## config.mk

```make
export PLATFORM = asap7
export DESIGN_NAME = i2s_playback_ctrl_flat
export DESIGN_NICKNAME = d
export VERILOG_FILES = /design/src/rtl/i2s_pkg.sv /design/src/rtl/i2s_playback_ctrl_if.sv /design/src/rtl/i2s_playback_ctrl.sv /design/src/flat_wrapper.sv
export SDC_FILE = /design/constraint.sdc
export NUM_CORES = 1
export LEC_CHECK = 0
export ABC_AREA = 1
export BUFFER_PORTS_ARGS = -buffer_cell BUFx4_ASAP7_75t_R
export CAP_MARGIN = 40
export CELL_PAD_IN_SITES_DETAIL_PLACEMENT = 1
export CELL_PAD_IN_SITES_GLOBAL_PLACEMENT = 1
export CORE_MARGIN = 1
export CORE_UTILIZATION = 45
export CORNER = WC
export DETAILED_ROUTE_END_ITERATION = 12
export GPL_TIMING_DRIVEN = 0
export PLACE_DENSITY_LB_ADDON = 0.1
export SYNTH_ARGS = -nofsm -noshare
export SYNTH_HDL_FRONTEND = slang
export SYNTH_SLANG_ARGS = --single-unit
```

## constraint.sdc

```tcl
# times in ps, capacitances in fF
create_clock -name clk -period 1790 [get_ports clk]
set_clock_uncertainty 5 [all_clocks]
set_input_delay 179 -clock clk [delete_from_list [all_inputs] [get_ports clk]]
set_output_delay 179 -clock clk [all_outputs]
set_load 1 [all_outputs]
```

## src/rtl/i2s_pkg.sv

```systemverilog
// Shared definitions for the PDM capture / I2S playback audio path.
package i2s_pkg;

  localparam int DEFAULT_DATA_WIDTH = 16;
  localparam int CLK_FREQ           = 44_000_000;
  localparam int SAMPLE_RATE        = 44_000;
  localparam int CLKS_PER_SAMPLE    = CLK_FREQ / SAMPLE_RATE;

  typedef enum logic [2:0] {
    ST_IDLE     = 3'd0,
    ST_RECORD   = 3'd1,
    ST_PREFETCH = 3'd2,
    ST_PLAY     = 3'd3,
    ST_DRAIN    = 3'd4
  } state_e;

endpackage

```

## src/rtl/i2s_playback_ctrl_if.sv

```systemverilog
// Sample-RAM port and I2S transmitter handshake driven by the playback controller.
interface i2s_playback_ctrl_if
  import i2s_pkg::*;
#(
  parameter int DATA_WIDTH = DEFAULT_DATA_WIDTH,
  parameter int ADDR_WIDTH = 14
);

  logic                  mem_we;
  logic [ADDR_WIDTH-1:0] mem_addr;
  logic [DATA_WIDTH-1:0] mem_wdata;
  logic [DATA_WIDTH-1:0] mem_rdata;
  logic                  i2s_start;
  logic [DATA_WIDTH-1:0] i2s_sample;
  logic                  inc_mem;

  modport master (
    output mem_we, mem_addr, mem_wdata, i2s_start, i2s_sample,
    input  mem_rdata, inc_mem
  );

  modport slave (
    input  mem_we, mem_addr, mem_wdata, i2s_start, i2s_sample,
    output mem_rdata, inc_mem
  );

endinterface

```

## src/rtl/i2s_playback_ctrl.sv

```systemverilog
// Record/playback scheduler: owns the single-port sample RAM, writes decimated PCM
// while recording and streams it back to the I2S transmitter while playing.
module i2s_playback_ctrl
  import i2s_pkg::*;
#(
  parameter int DATA_WIDTH = DEFAULT_DATA_WIDTH,
  parameter int ADDR_WIDTH = 14
) (
  input  logic                  clk,
  input  logic                  rst_n,
  input  logic                  rec_btn,
  input  logic                  play_btn,
  input  logic                  loop_en,
  input  logic                  pcm_valid,
  input  logic [DATA_WIDTH-1:0] pcm_data,
  i2s_playback_ctrl_if.master   bus,
  output logic [ADDR_WIDTH:0]   rec_len,
  output logic                  busy,
  output logic [2:0]            state_o
);

  localparam logic [ADDR_WIDTH:0]   LEN_ONE  = (ADDR_WIDTH+1)'(1);
  localparam logic [ADDR_WIDTH-1:0] ADDR_ONE = ADDR_WIDTH'(1);

  state_e                state_q, state_nxt;
  logic [ADDR_WIDTH:0]   wr_addr_q, wr_addr_nxt;
  logic [ADDR_WIDTH:0]   rec_len_q, rec_len_nxt;
  logic [ADDR_WIDTH-1:0] rd_addr_q, rd_addr_nxt;
  logic [ADDR_WIDTH-1:0] mem_addr_q, mem_addr_nxt;
  logic                  mem_we_q, mem_we_nxt;
  logic [DATA_WIDTH-1:0] mem_wdata_q, mem_wdata_nxt;
  logic                  i2s_start_q, i2s_start_nxt;
  logic [DATA_WIDTH-1:0] i2s_sample_q, i2s_sample_nxt;
  logic                  busy_q;
  logic                  ld_p1, ld_nxt;
  logic                  stop_p1, stop_nxt;
  logic                  last_sample;

  assign last_sample = ({1'b0, rd_addr_q} == (rec_len_q - LEN_ONE));

  always_ff @(posedge clk or negedge rst_n) begin
    if (!rst_n) begin
      state_q      <= ST_IDLE;
      wr_addr_q    <= '0;
      rec_len_q    <= '0;
      rd_addr_q    <= '0;
      mem_addr_q   <= '0;
      mem_we_q     <= 1'b0;
      mem_wdata_q  <= '0;
      i2s_start_q  <= 1'b0;
      i2s_sample_q <= '0;
      busy_q       <= 1'b0;
      ld_p1        <= 1'b0;
      stop_p1      <= 1'b0;
    end else begin
      state_q      <= state_nxt;
      wr_addr_q    <= wr_addr_nxt;
      rec_len_q    <= rec_len_nxt;
      rd_addr_q    <= rd_addr_nxt;
      mem_addr_q   <= mem_addr_nxt;
      mem_we_q     <= mem_we_nxt;
      mem_wdata_q  <= mem_wdata_nxt;
      i2s_start_q  <= i2s_start_nxt;
      i2s_sample_q <= i2s_sample_nxt;
      busy_q       <= (state_nxt != ST_IDLE);
      ld_p1        <= ld_nxt;
      stop_p1      <= stop_nxt;
    end
  end

  always_comb begin
    state_nxt      = state_q;
    wr_addr_nxt    = wr_addr_q;
    rec_len_nxt    = rec_len_q;
    rd_addr_nxt    = rd_addr_q;
    mem_addr_nxt   = mem_addr_q;
    mem_we_nxt     = 1'b0;
    mem_wdata_nxt  = mem_wdata_q;
    i2s_start_nxt  = i2s_start_q;
    i2s_sample_nxt = i2s_sample_q;
    ld_nxt         = 1'b0;
    stop_nxt       = 1'b0;

    case (state_q)
      ST_IDLE: begin
        i2s_start_nxt = 1'b0;
        if (rec_btn) begin
          state_nxt   = ST_RECORD;
          wr_addr_nxt = '0;
        end else if (play_btn && (rec_len_q != '0)) begin
          state_nxt    = ST_PREFETCH;
          rd_addr_nxt  = '0;
          mem_addr_nxt = '0;
          ld_nxt       = 1'b1;
        end
      end

      ST_RECORD: begin
        // A stop requested alongside a sample, or a filled RAM, closes out one
        // cycle after the final write so mem_we never overlaps IDLE.
        if (stop_p1 || wr_addr_q[ADDR_WIDTH]) begin
          state_nxt   = ST_IDLE;
          rec_len_nxt = wr_addr_q;
        end else begin
          if (pcm_valid) begin
            mem_we_nxt    = 1'b1;
            mem_addr_nxt  = wr_addr_q[ADDR_WIDTH-1:0];
            mem_wdata_nxt = pcm_data;
            wr_addr_nxt   = wr_addr_q + LEN_ONE;
          end
          if (rec_btn) begin
            if (pcm_valid) begin
              stop_nxt = 1'b1;
            end else begin
              state_nxt   = ST_IDLE;
              rec_len_nxt = wr_addr_q;
            end
          end
        end
      end

      ST_PREFETCH: begin
        if (rec_btn) begin
          state_nxt     = ST_IDLE;
          i2s_start_nxt = 1'b0;
        end else if (ld_p1) begin
          i2s_sample_nxt = bus.mem_rdata;
        end else begin
          state_nxt     = ST_PLAY;
          i2s_start_nxt = 1'b1;
        end
      end

      ST_PLAY: begin
        if (rec_btn) begin
          state_nxt     = ST_IDLE;
          i2s_start_nxt = 1'b0;
        end else begin
          // ---- stage p1: read data for the address issued last cycle ----
          if (ld_p1) begin
            i2s_sample_nxt = bus.mem_rdata;
          end
          // ---- stage p0: issue next read address on sample consumed ----
          if (bus.inc_mem) begin
            if (!last_sample) begin
              rd_addr_nxt  = rd_addr_q + ADDR_ONE;
              mem_addr_nxt = rd_addr_q + ADDR_ONE;
              ld_nxt       = 1'b1;
            end else if (loop_en) begin
              rd_addr_nxt  = '0;
              mem_addr_nxt = '0;
              ld_nxt       = 1'b1;
            end else begin
              state_nxt = ST_DRAIN;
            end
          end
        end
      end

      ST_DRAIN: begin
        if (rec_btn || bus.inc_mem) begin
          state_nxt     = ST_IDLE;
          i2s_start_nxt = 1'b0;
        end
      end

      default: begin
        state_nxt     = ST_IDLE;
        i2s_start_nxt = 1'b0;
      end
    endcase
  end

  assign bus.mem_we     = mem_we_q;
  assign bus.mem_addr   = mem_addr_q;
  assign bus.mem_wdata  = mem_wdata_q;
  assign bus.i2s_start  = i2s_start_q;
  assign bus.i2s_sample = i2s_sample_q;
  assign rec_len        = rec_len_q;
  assign busy           = busy_q;
  assign state_o        = state_q;

endmodule

```

## src/flat_wrapper.sv

```systemverilog
// flat-port wrapper written by rule: the top's interface ports become plain ports
module i2s_playback_ctrl_flat import i2s_pkg::*;
#(
  parameter int DATA_WIDTH = DEFAULT_DATA_WIDTH,
  parameter int ADDR_WIDTH = 14
)
  (clk, rst_n, rec_btn, play_btn, loop_en, pcm_valid, pcm_data, rec_len, busy, state_o, bus_mem_we, bus_mem_addr, bus_mem_wdata, bus_i2s_start, bus_i2s_sample, bus_mem_rdata, bus_inc_mem);
  i2s_playback_ctrl_if #(.DATA_WIDTH(DATA_WIDTH), .ADDR_WIDTH(ADDR_WIDTH)) bus_i ();
  input  logic clk;
  input  logic rst_n;
  input  logic rec_btn;
  input  logic play_btn;
  input  logic loop_en;
  input  logic pcm_valid;
  input  logic [DATA_WIDTH-1:0] pcm_data;
  output logic [ADDR_WIDTH:0] rec_len;
  output logic busy;
  output logic [2:0] state_o;
  output wire logic [$bits(bus_i.mem_we)-1:0] bus_mem_we;
  output wire logic [$bits(bus_i.mem_addr)-1:0] bus_mem_addr;
  output wire logic [$bits(bus_i.mem_wdata)-1:0] bus_mem_wdata;
  output wire logic [$bits(bus_i.i2s_start)-1:0] bus_i2s_start;
  output wire logic [$bits(bus_i.i2s_sample)-1:0] bus_i2s_sample;
  input wire logic [$bits(bus_i.mem_rdata)-1:0] bus_mem_rdata;
  input wire logic [$bits(bus_i.inc_mem)-1:0] bus_inc_mem;
  assign bus_mem_we = bus_i.mem_we;
  assign bus_mem_addr = bus_i.mem_addr;
  assign bus_mem_wdata = bus_i.mem_wdata;
  assign bus_i2s_start = bus_i.i2s_start;
  assign bus_i2s_sample = bus_i.i2s_sample;
  assign bus_i.mem_rdata = bus_mem_rdata;
  assign bus_i.inc_mem = bus_inc_mem;
  i2s_playback_ctrl #(.DATA_WIDTH(DATA_WIDTH), .ADDR_WIDTH(ADDR_WIDTH)) u_core (.clk(clk), .rst_n(rst_n), .rec_btn(rec_btn), .play_btn(play_btn), .loop_en(loop_en), .pcm_valid(pcm_valid), .pcm_data(pcm_data), .bus(bus_i), .rec_len(rec_len), .busy(busy), .state_o(state_o));
endmodule
```

==> results of run 1 <==
registers in the layout, summed over array words and instances, names as in the netlist:
register,cells
u_core.stop_p1,1
u_core.bus.i2s_start,1
u_core.bus.i2s_sample,16
u_core.busy,1
u_core.wr_addr_q,15
u_core.state_o,3
u_core.ld_p1,1
u_core.rec_len,15
u_core.bus.mem_we,1
u_core.bus.mem_addr,14
u_core.bus.mem_wdata,16
u_core.rd_addr_q,14
per-layer routing:
layer	GRT usage	routed length, µm	vias to the layer above
M7	0	0	-
M2	0.219	838	3760
M6	0	0	0
M1	-	-	2578
M5	0.0274	82	0
M4	0.0245	130	72
M3	0.199	1020	252
layout by cell type (no fill, tap or decap), drive strengths merged, types with 4 or more instances in the layout:
cell	instances
NOR2	64
OAI21	50
XNOR2	5
OA21	7
BUF	152
AND3	55
OR3	6
DFFASRHQN	98
TIEHI	98
XOR2	9
NAND2	118
NAND3	31
INV	140
NOR3	9
OR2	4
AOI21	17
AO21	54
AND2	15
path summary, 6_finish.rpt:
check                                                           end                              from  cells after the start  slack [ps]
min in group clk                   u_core.wr_addr_q[11]$_DFFE_PN0P_  u_core.wr_addr_q[11]$_DFFE_PN0P_                      1          93
worst max register to register   u_core.bus.mem_addr[6]$_DFFE_PN0P_     u_core.rec_len[0]$_DFFE_PN0P_                     15        1082
max in group asynchronous       u_core.bus.mem_wdata[3]$_DFFE_PN0P_                             rst_n                      2        1596
worst min register to register     u_core.wr_addr_q[11]$_DFFE_PN0P_  u_core.wr_addr_q[11]$_DFFE_PN0P_                      1          93
worst max-delay path             u_core.bus.mem_addr[6]$_DFFE_PN0P_     u_core.rec_len[0]$_DFFE_PN0P_                     15        1082
worst min-delay path                  u_core.rec_len[5]$_DFFE_PN0P_                             rst_n                      1          73
metrics by stage:
step / instances / power, mW / cell area, µm² / util
finish: 1049 / 0.231 / 116 / 0.558
global placement: 1031 / 0.201 / 113 / 0.545
CTS: 1049 / 0.233 / 116 / 0.558
floorplan: 820 / 0.168 / 99.0 / -
global route: 1049 / 0.242 / 116 / 0.558
detailed placement: 1033 / 0.204 / 114 / 0.548
power groups by stage:
stage / clock network, mW / logic (mW) / registers (mW)
global route: 0.0312 / 0.150 / 0.0607
finish: 0.0292 / 0.142 / 0.0601
detailed placement: 0 / 0.143 / 0.0615
floorplan: 0 / 0.107 / 0.0606
CTS: 0.0298 / 0.143 / 0.0602
global placement: 0 / 0.140 / 0.0613
final cells by class:
cell class / instances / share of cell area
multi-input combinational: 453 / 0.418
sequential: 98 / 0.321
timing repair buffer: 107 / 0.0984
inverter: 136 / 0.0520
tie: 98 / 0.0371
buffer: 35 / 0.0281
tap: 106 / 0.0267
clock buffer: 10 / 0.00971
clock inverter: 6 / 0.00858
cells by family after synthesis:
family,after synthesis
flip-flops,98
other,1
buffers and inverters,171
AO/OA/AOI/OAI,133
AND/OR/NAND/NOR,306
XOR/XNOR,14
worst max-delay path, delay by kind of cell (launching register included):
family,cells,cell delay (ps)
compound gates,3,118
buf+inv,3,120
flops,1,104
simple gates,9,324
==> metrics, run 1 <==
status=completed; CP endpoint kind=flip-flop; first-pass detailed-route iteration total=4; Max Slew Vio Count=0; GRT Util Overall=0.0964; crit-path cells=BUFx6f, NAND2x2, NOR2x2, NAND2x2, NAND2x1, AOI21x1, NOR2x1, NAND2x1, INVx1, NAND3x1, NOR3x1, OAI21x1, BUFx6f, OAI21x1, NAND2x2; Syn Area/Cell=0.131 µm²; path type of the worst min-delay path=input pin to asynchronous set/reset pin; initial core utilization=0.458; synth warn=1; core area=207 µm²; DRT antenna net count=0; DRT Wirelength=2080 µm; dpl ws=1088 ps; Startpoint Class=flip-flop; setup TNS=0 ps; Post-synth top cells=133 x INVx1, 98 x DFFASRHQNx1, 87 x NAND2x1; share of flip-flops with an asynchronous set or reset=1.00; Period Utilization, post-route=0.396; Int Power=0.125 mW; Syn Inst Count=723; Avg WL per Cell=1.98 µm; Area growth syn-to-layout=22.0%; Max-slew headroom=0.613; clk sinks=98; Remaining DRCs=0; largest net degree at the start of global routing=39; Synth top area share=0.392; Sw Ratio=0.453; critical path's slowest cell=DFFASRHQNx1; final worst setup slack=1082 ps; final hold slack=73.0 ps; RSZ-0062 raised after global routing=no; final-layout fill cell count=1529; share of total power in the clock network=0.127; Netlist cell types=35; Leak=1310 nW; DIE AREA=273 µm²; most used cell, CP=NAND2x2; Worst-path clk slew=47 ps; power density cells=2000 nW/µm²; Post-CTS Setup Bufs=0; xor/xnor share of the synthesized area=0.0237; # rows=53; number of setup violations in the final report=0; Comb power frac=0.613; routability cong.=0.593; most used standard cell by instance count after synthesis=INVx1; Compound-Gate Fraction of Synth Area=0.147; Final Hold Viols=0; vias in the first global route=6718; Synth Cell Area=94.8 µm²; fraction of layout cells with a size suffix above 1=0.253; H-tree depth=3; Die Span X=16.5 µm; WP data arrival=775 ps; area occupied by multi-input gates=48.3 µm²; Sequential Area=37.1 µm²; critical path's largest stage delay=104 ps; Ports=106; peak supply drop=0.000552 V; simple-gate share of the synthesized area=0.339; Setup Crit Path Kind=flip-flop to flip-flop; Synth area leaders=DFFASRHQNx1 39%, NAND2x1 8.0%, OAI21x1 6.2%; ANT cells=0; Synth area leader=DFFASRHQNx1; Synth Register Bits=98; critical-path maximum fanout=10; cts hold-fix bufs=0; Avg Vias per Cell=6.35; Clock Tree Buf Depth=2; largest family of logic cells by synthesized area=simple AND/OR/NAND/NOR gates; maxcap violations=0; fmax=1410 MHz; CTS buffer count=9; Crit path required time=1856 ps; part of the power in registers=0.260; fin nets=977; CTS root buf=BUFx4; Die H=16.5 µm; vias post-DR=6662; first-pass GRT wire length=3310 µm; adder-cell share of the synthesized area=0; min cycle time layout=708 ps; initial drt markers=72; Seq/Total Area, Yosys=0.392; Worst-Margin Slew=124 ps; Detail Placement HPWL=1720 µm; switching power=0.105 mW; Remaining Overflow, GRT=0; worst-skew pair later-pin latency=98 ps; CTS resizes=0; Port Buffers=105; ys flop type=DFFASRHQNx1; CTS tree=built
(Power assumes the default switching activity.)
==> run 2: changes to the inputs <==
Clock period 1790 ps to 720 ps, I/O delays scaled along.
==> run 2 against run 1 <==
Cell count is 0.86% higher; fmax grew 3.2%; clock-buffer cell count did not move; largest cell class unchanged; critical path depth unchanged; flip-flop and latch count did not move; highest routed layer unchanged; hold slack worse by 54 ps; via count is essentially flat; combinational power grew to 2.5 times the previous value.
==> metrics, run 2 (synthesis gave the netlist of run 1 again) <==
status=completed; origin of the worst min-delay path=bus_inc_mem; CTS tree=built; Crit path required time=786 ps; first-pass GRT wire length=3310 µm; Period Utilization, post-route=0.953; Max-slew headroom=0.471; vias in the first global route=6732; final worst setup slack=33.6 ps; maxcap violations=0; final-layout fill cell count=1533; fin nets=986; clk sinks=98; Critical path origin=u_core.rec_len[0]$_DFFE_PN0P_; path type of the worst min-delay path=input pin to flip-flop; DIE AREA=273 µm²; Leak=1320 nW; Remaining Overflow, GRT=0; routability cong.=0.593; Worst-path clk slew=47 ps; Sw Ratio=0.452; vias post-DR=6664; fmax=1460 MHz; switching power=0.261 mW; Final Hold Viols=0; setup TNS=0 ps; part of the power in registers=0.258; Port Buffers=105; # rows=53; core area=207 µm²; share of total power in the clock network=0.126; initial core utilization=0.458; Area growth syn-to-layout=22.7%; worst reg2reg path depth=15; Comb power frac=0.616; Post-Place Cells=1033; Cell Count, Final, Fillers Out=1058; fraction of layout cells with a size suffix above 1=0.261; Die Span X=16.5 µm; dpl ws=18.5 ps; FF-to-FF Start=u_core.rec_len[0]$_DFFE_PN0P_; GRT Util Overall=0.0964; CTS root buf=BUFx4; commonest non-fill, non-tap cell in the layout=INVx1; ANT cells=0; DRT antenna net count=0; peak supply drop=0.00133 V; first-pass detailed-route iteration total=4; Int Power=0.315 mW; Setup Crit Path Kind=flip-flop to flip-flop; Avg Vias per Cell=6.30; Worst-Margin Slew=169 ps; Ports=106; CP endpoint kind=flip-flop; H-tree depth=3; CTS resizes=0; Remaining DRCs=0; Startpoint Class=flip-flop; Die H=16.5 µm; Avg WL per Cell=1.97 µm; WHS Path Cells=4; CTS buffer count=9; initial drt markers=74; largest net degree at the start of global routing=39; WP data arrival=753 ps; number of setup violations in the final report=0; min cycle time layout=686 ps; worst-skew pair later-pin latency=98 ps; Detail Placement HPWL=1720 µm; DRT Wirelength=2090 µm; critical-path maximum fanout=10; power density cells=4960 nW/µm²; final hold slack=19.0 ps; Max Slew Vio Count=0; Clock Tree Buf Depth=2; commonest cells after routing, fill and taps aside=133 x INVx1, 113 x BUFx4, 98 x DFFASRHQNx1, 98 x TIEHIx1, 87 x NAND2x1
-- run 2: cell count changes in the layout (fill, tap and decap cells not counted) --
cell   change
BUFx2      +7
BUFx3      +2
-- run 2: area by class of cell --
| cell class | instances | area [µm²] | share of cell area |
|---|---|---|---|
| tie | 98 | 4.29 | 0.0369 |
| multi-input combinational | 453 | 48.3 | 0.416 |
| timing repair buffer | 116 | 12.1 | 0.104 |
| buffer | 35 | 3.25 | 0.0280 |
| sequential | 98 | 37.1 | 0.319 |
| clock buffer | 10 | 1.12 | 0.00965 |
| inverter | 136 | 6.01 | 0.0516 |
| clock inverter | 6 | 0.991 | 0.00852 |
| tap | 106 | 3.09 | 0.0266 |
-- run 2: layer usage --
layer	part of all wire	routed length [µm]	vias up	GRT usage
M1	-	-	2596	-
M2	0.40	835	3738	0.219
M3	0.50	1030	258	0.200
M4	0.065	136	72	0.0243
M5	0.038	80	0	0.0266
M6	0	0	0	0
M7	0	0	-	0
-- run 2: what timing repair did --
item                                    4_1_cts  5_1_grt
hold buffers                                  3        1
endpoints found under the setup margin        0       13
setup buffers                                 0        5
endpoints found under the hold margin        25        2
-- run 2: through the flow --
step	total power, mW	utilization	cell area [µm²]
finish	0.577	0.562	116
global route	0.604	0.562	116
CTS	0.578	0.559	116
detailed placement	0.505	0.548	114
global placement	0.498	0.545	113
floorplan	0.415	-	99.0
-- run 2: final timing paths --
check                                                            end  slack [ps]
worst max-delay path              u_core.bus.mem_addr[9]$_DFFE_PN0P_          34
worst min-delay path                     u_core.state_o[0]$_DFF_PN0_          19
worst max register to register    u_core.bus.mem_addr[9]$_DFFE_PN0P_          34
worst min register to register      u_core.wr_addr_q[11]$_DFFE_PN0P_          93
max in group asynchronous       u_core.bus.i2s_sample[5]$_DFFE_PN0P_         590
min in group asynchronous              u_core.rec_len[3]$_DFFE_PN0P_          28
-- run 2: power by group through the flow --
stage / Sequential (mW) / Clock [mW] / Combinational (mW)
2_1_floorplan: 0.150 / 0 / 0.265
3_3_place_gp: 0.152 / 0 / 0.346
3_5_place_dp: 0.153 / 0 / 0.353
4_1_cts: 0.149 / 0.0740 / 0.355
5_1_grt: 0.151 / 0.0776 / 0.376
6_report: 0.149 / 0.0725 / 0.356
-- run 2: worst max-delay path, cell delays in order (launching register included) --
cell and delay, ps:
DFFASRHQNx1 104, BUFx6f 41, NAND2x2 37, NOR2x2 55, BUFx2 48, AOI21x1 26
OA21x2 47, NOR2x1 18, NAND2x1 25, NOR3x1 41, AOI21x1 44, BUFx10 56
NAND2x1 27, NAND2x1 28, OAI21x1 28, NAND2x2 21
==> run 3: changes to the inputs <==
Settings changed: CORE_ASPECT_RATIO from default to 0.75.
==> run 3 against run 2 <==
Setup slack improved by 4.8 ps; utilization decreased by 0.36 points; wire length increased by 2.9%; register-to-register slack improved by 5 ps; global-route usage increased by 0.11 points.
==> metrics, run 3 (synthesis gave the netlist of run 1 again) <==
status=completed; Remaining DRCs=0; first-pass detailed-route iteration total=3; max layer used=M5; fraction of layout cells with a size suffix above 1=0.262; Leak=1320 nW; critical path's largest stage delay=100 ps; Worst-Margin Slew=121 ps; DIE AREA=273 µm²; R2R setup slack=38 ps; WP data arrival=749 ps; initial core utilization=0.457; commonest non-fill, non-tap cell in the layout=INVx1; CTS tree=built; Max Slew Vio Count=0; Setup Crit Path Kind=flip-flop to flip-flop; critical-path maximum fanout=10; Period Utilization, post-route=0.947; vias post-DR=6853; initial drt markers=151; DRT M2 WL=928 µm; largest net degree at the start of global routing=34; # rows=46; RSZ-0062 raised after global routing=no; CTS buffer count=9; DRT Wirelength=2150 µm; routed wl M4=172 µm; Clock Tree Buf Depth=2; Crit path buffers/inverters=3; Max-slew headroom=0.620; Die Span X=18.8 µm; Worst-path clk slew=44 ps; Detail Placement HPWL=1750 µm; Port Buffers=105; H-tree depth=3; peak supply drop=0.00234 V; fmax=1470 MHz; critical path's slowest cell=DFFASRHQNx1; Ports=106; GRT Util Overall=0.0976; most used cell, CP=NAND2x2; path type of the worst min-delay path=input pin to asynchronous set/reset pin; Crit path required time=788 ps; power density cells=4970 nW/µm²; Final Hold Viols=0; number of setup violations in the final report=0; worst-skew pair later-pin latency=98 ps; CP top delay family=simple AND/OR/NAND/NOR gates; Startpoint Class=flip-flop; vias in the first global route=6562; CP endpoint kind=flip-flop; maxcap violations=0; DRT antenna net count=0; crit-path cells=BUFx6f, NAND2x2, NOR2x2, NAND2x2, INVx3, NAND2x2, AND3x4, NOR2x1, NAND2x2, NOR2x2, AOI21x1, BUFx10, NAND2x1, NAND2x1, OAI21x1, NAND2x2; commonest cells after routing, fill and taps aside=133 x INVx1, 113 x BUFx4, 98 x DFFASRHQNx1, 98 x TIEHIx1, 87 x NAND2x1; CTS root buf=BUFx4; setup TNS=0 ps; Avg WL per Cell=2.05 µm; Remaining Overflow, GRT=0; routability cong.=0.570; Die H=14.6 µm; clk sinks=98; fin nets=988; design area=116 µm²; Area growth syn-to-layout=22.0%; min cycle time layout=682 ps; final-layout fill cell count=1530; Avg Vias per Cell=6.55; M3 wire length=990 µm; ANT cells=0; first-pass GRT wire length=3390 µm; CTS resizes=0; placed standard-cell area=113 µm²; core area=207 µm²
-- run 3: changes by cell type in the layout (fill, tap and decap cells not counted), sizes merged --
cell | before | now
CKINVDC | 2 | 1
BUF | 161 | 164
-- run 3: layout make-up --
type,count,area [µm²],area share
Sequential cell,98,37.1,0.321
Clock inverter,5,0.671,0.00580
Inverter,136,6.01,0.0519
Clock buffer,11,1.06,0.00920
Tie cell,98,4.29,0.0371
Multi-Input combinational cell,453,48.3,0.418
Timing Repair Buffer,118,12.2,0.105
Tap cell,92,2.68,0.0232
Buffer,35,3.25,0.0281
-- run 3: layer usage --
| metal | global-route usage | vias up |
|---|---|---|
| M3 | 0.185 | 315 |
| M7 | 0 | - |
| M1 | - | 2600 |
| M6 | 0 | 0 |
| M4 | 0.0285 | 71 |
| M2 | 0.246 | 3867 |
| M5 | 0.0186 | 0 |
-- run 3: worst register-to-register path: stages, from the launching register on --
cell,delay [ps]
DFFASRHQNx1,100
BUFx6f,40
NAND2x2,39
NOR2x2,53
NAND2x2,46
INVx3,27
NAND2x2,27
AND3x4,42
NOR2x1,21
NAND2x2,26
NOR2x2,23
AOI21x1,39
BUFx10,57
NAND2x1,28
NAND2x1,31
OAI21x1,31
NAND2x2,24
-- run 3: power by group --
part | switching, mW | leakage (nW) | total [mW] | internal, mW
Combinational | 0.203 | 1100 | 0.358 | 0.154
Sequential | 0.0132 | 192 | 0.149 | 0.136
Clock | 0.0442 | 24.3 | 0.0673 | 0.0231
-- run 3: path summary, 6_finish.rpt --
kind / from / end / depth (start not counted)
hold / removal: rst_n / u_core.rec_len[9]$_DFFE_PN0P_ / 3
setup reg to reg: u_core.rec_len[0]$_DFFE_PN0P_ / u_core.bus.mem_addr[9]$_DFFE_PN0P_ / 16
max in group asynchronous: rst_n / u_core.busy$_DFF_PN0_ / 4
min in group clk: pcm_data[15] / u_core.bus.mem_wdata[15]$_DFFE_PN0P_ / 3
hold reg to reg: u_core.wr_addr_q[11]$_DFFE_PN0P_ / u_core.wr_addr_q[11]$_DFFE_PN0P_ / 1
setup / recovery: u_core.rec_len[0]$_DFFE_PN0P_ / u_core.bus.mem_addr[9]$_DFFE_PN0P_ / 16
-- run 3: per-stage QoR --
stage	std cells	power, mW	util	hold slack [ps]	setup slack, ps
6_report	1046	0.574	0.558	12.7	38.4
4_1_cts	1039	0.573	0.556	11.2	18.5
2_1_floorplan	820	0.415	-	38.8	93.0
3_3_place_gp	1017	0.499	0.543	85.9	32.4
5_1_grt	1046	0.600	0.558	9.94	7.59
3_5_place_dp	1019	0.505	0.546	89.2	20.8
-- run 3: what timing repair did --
item	in CTS	in global routing
hold buffers	4	0
setup buffers	0	7
setup endpoints to repair	0	9
endpoints found under the hold margin	34	0
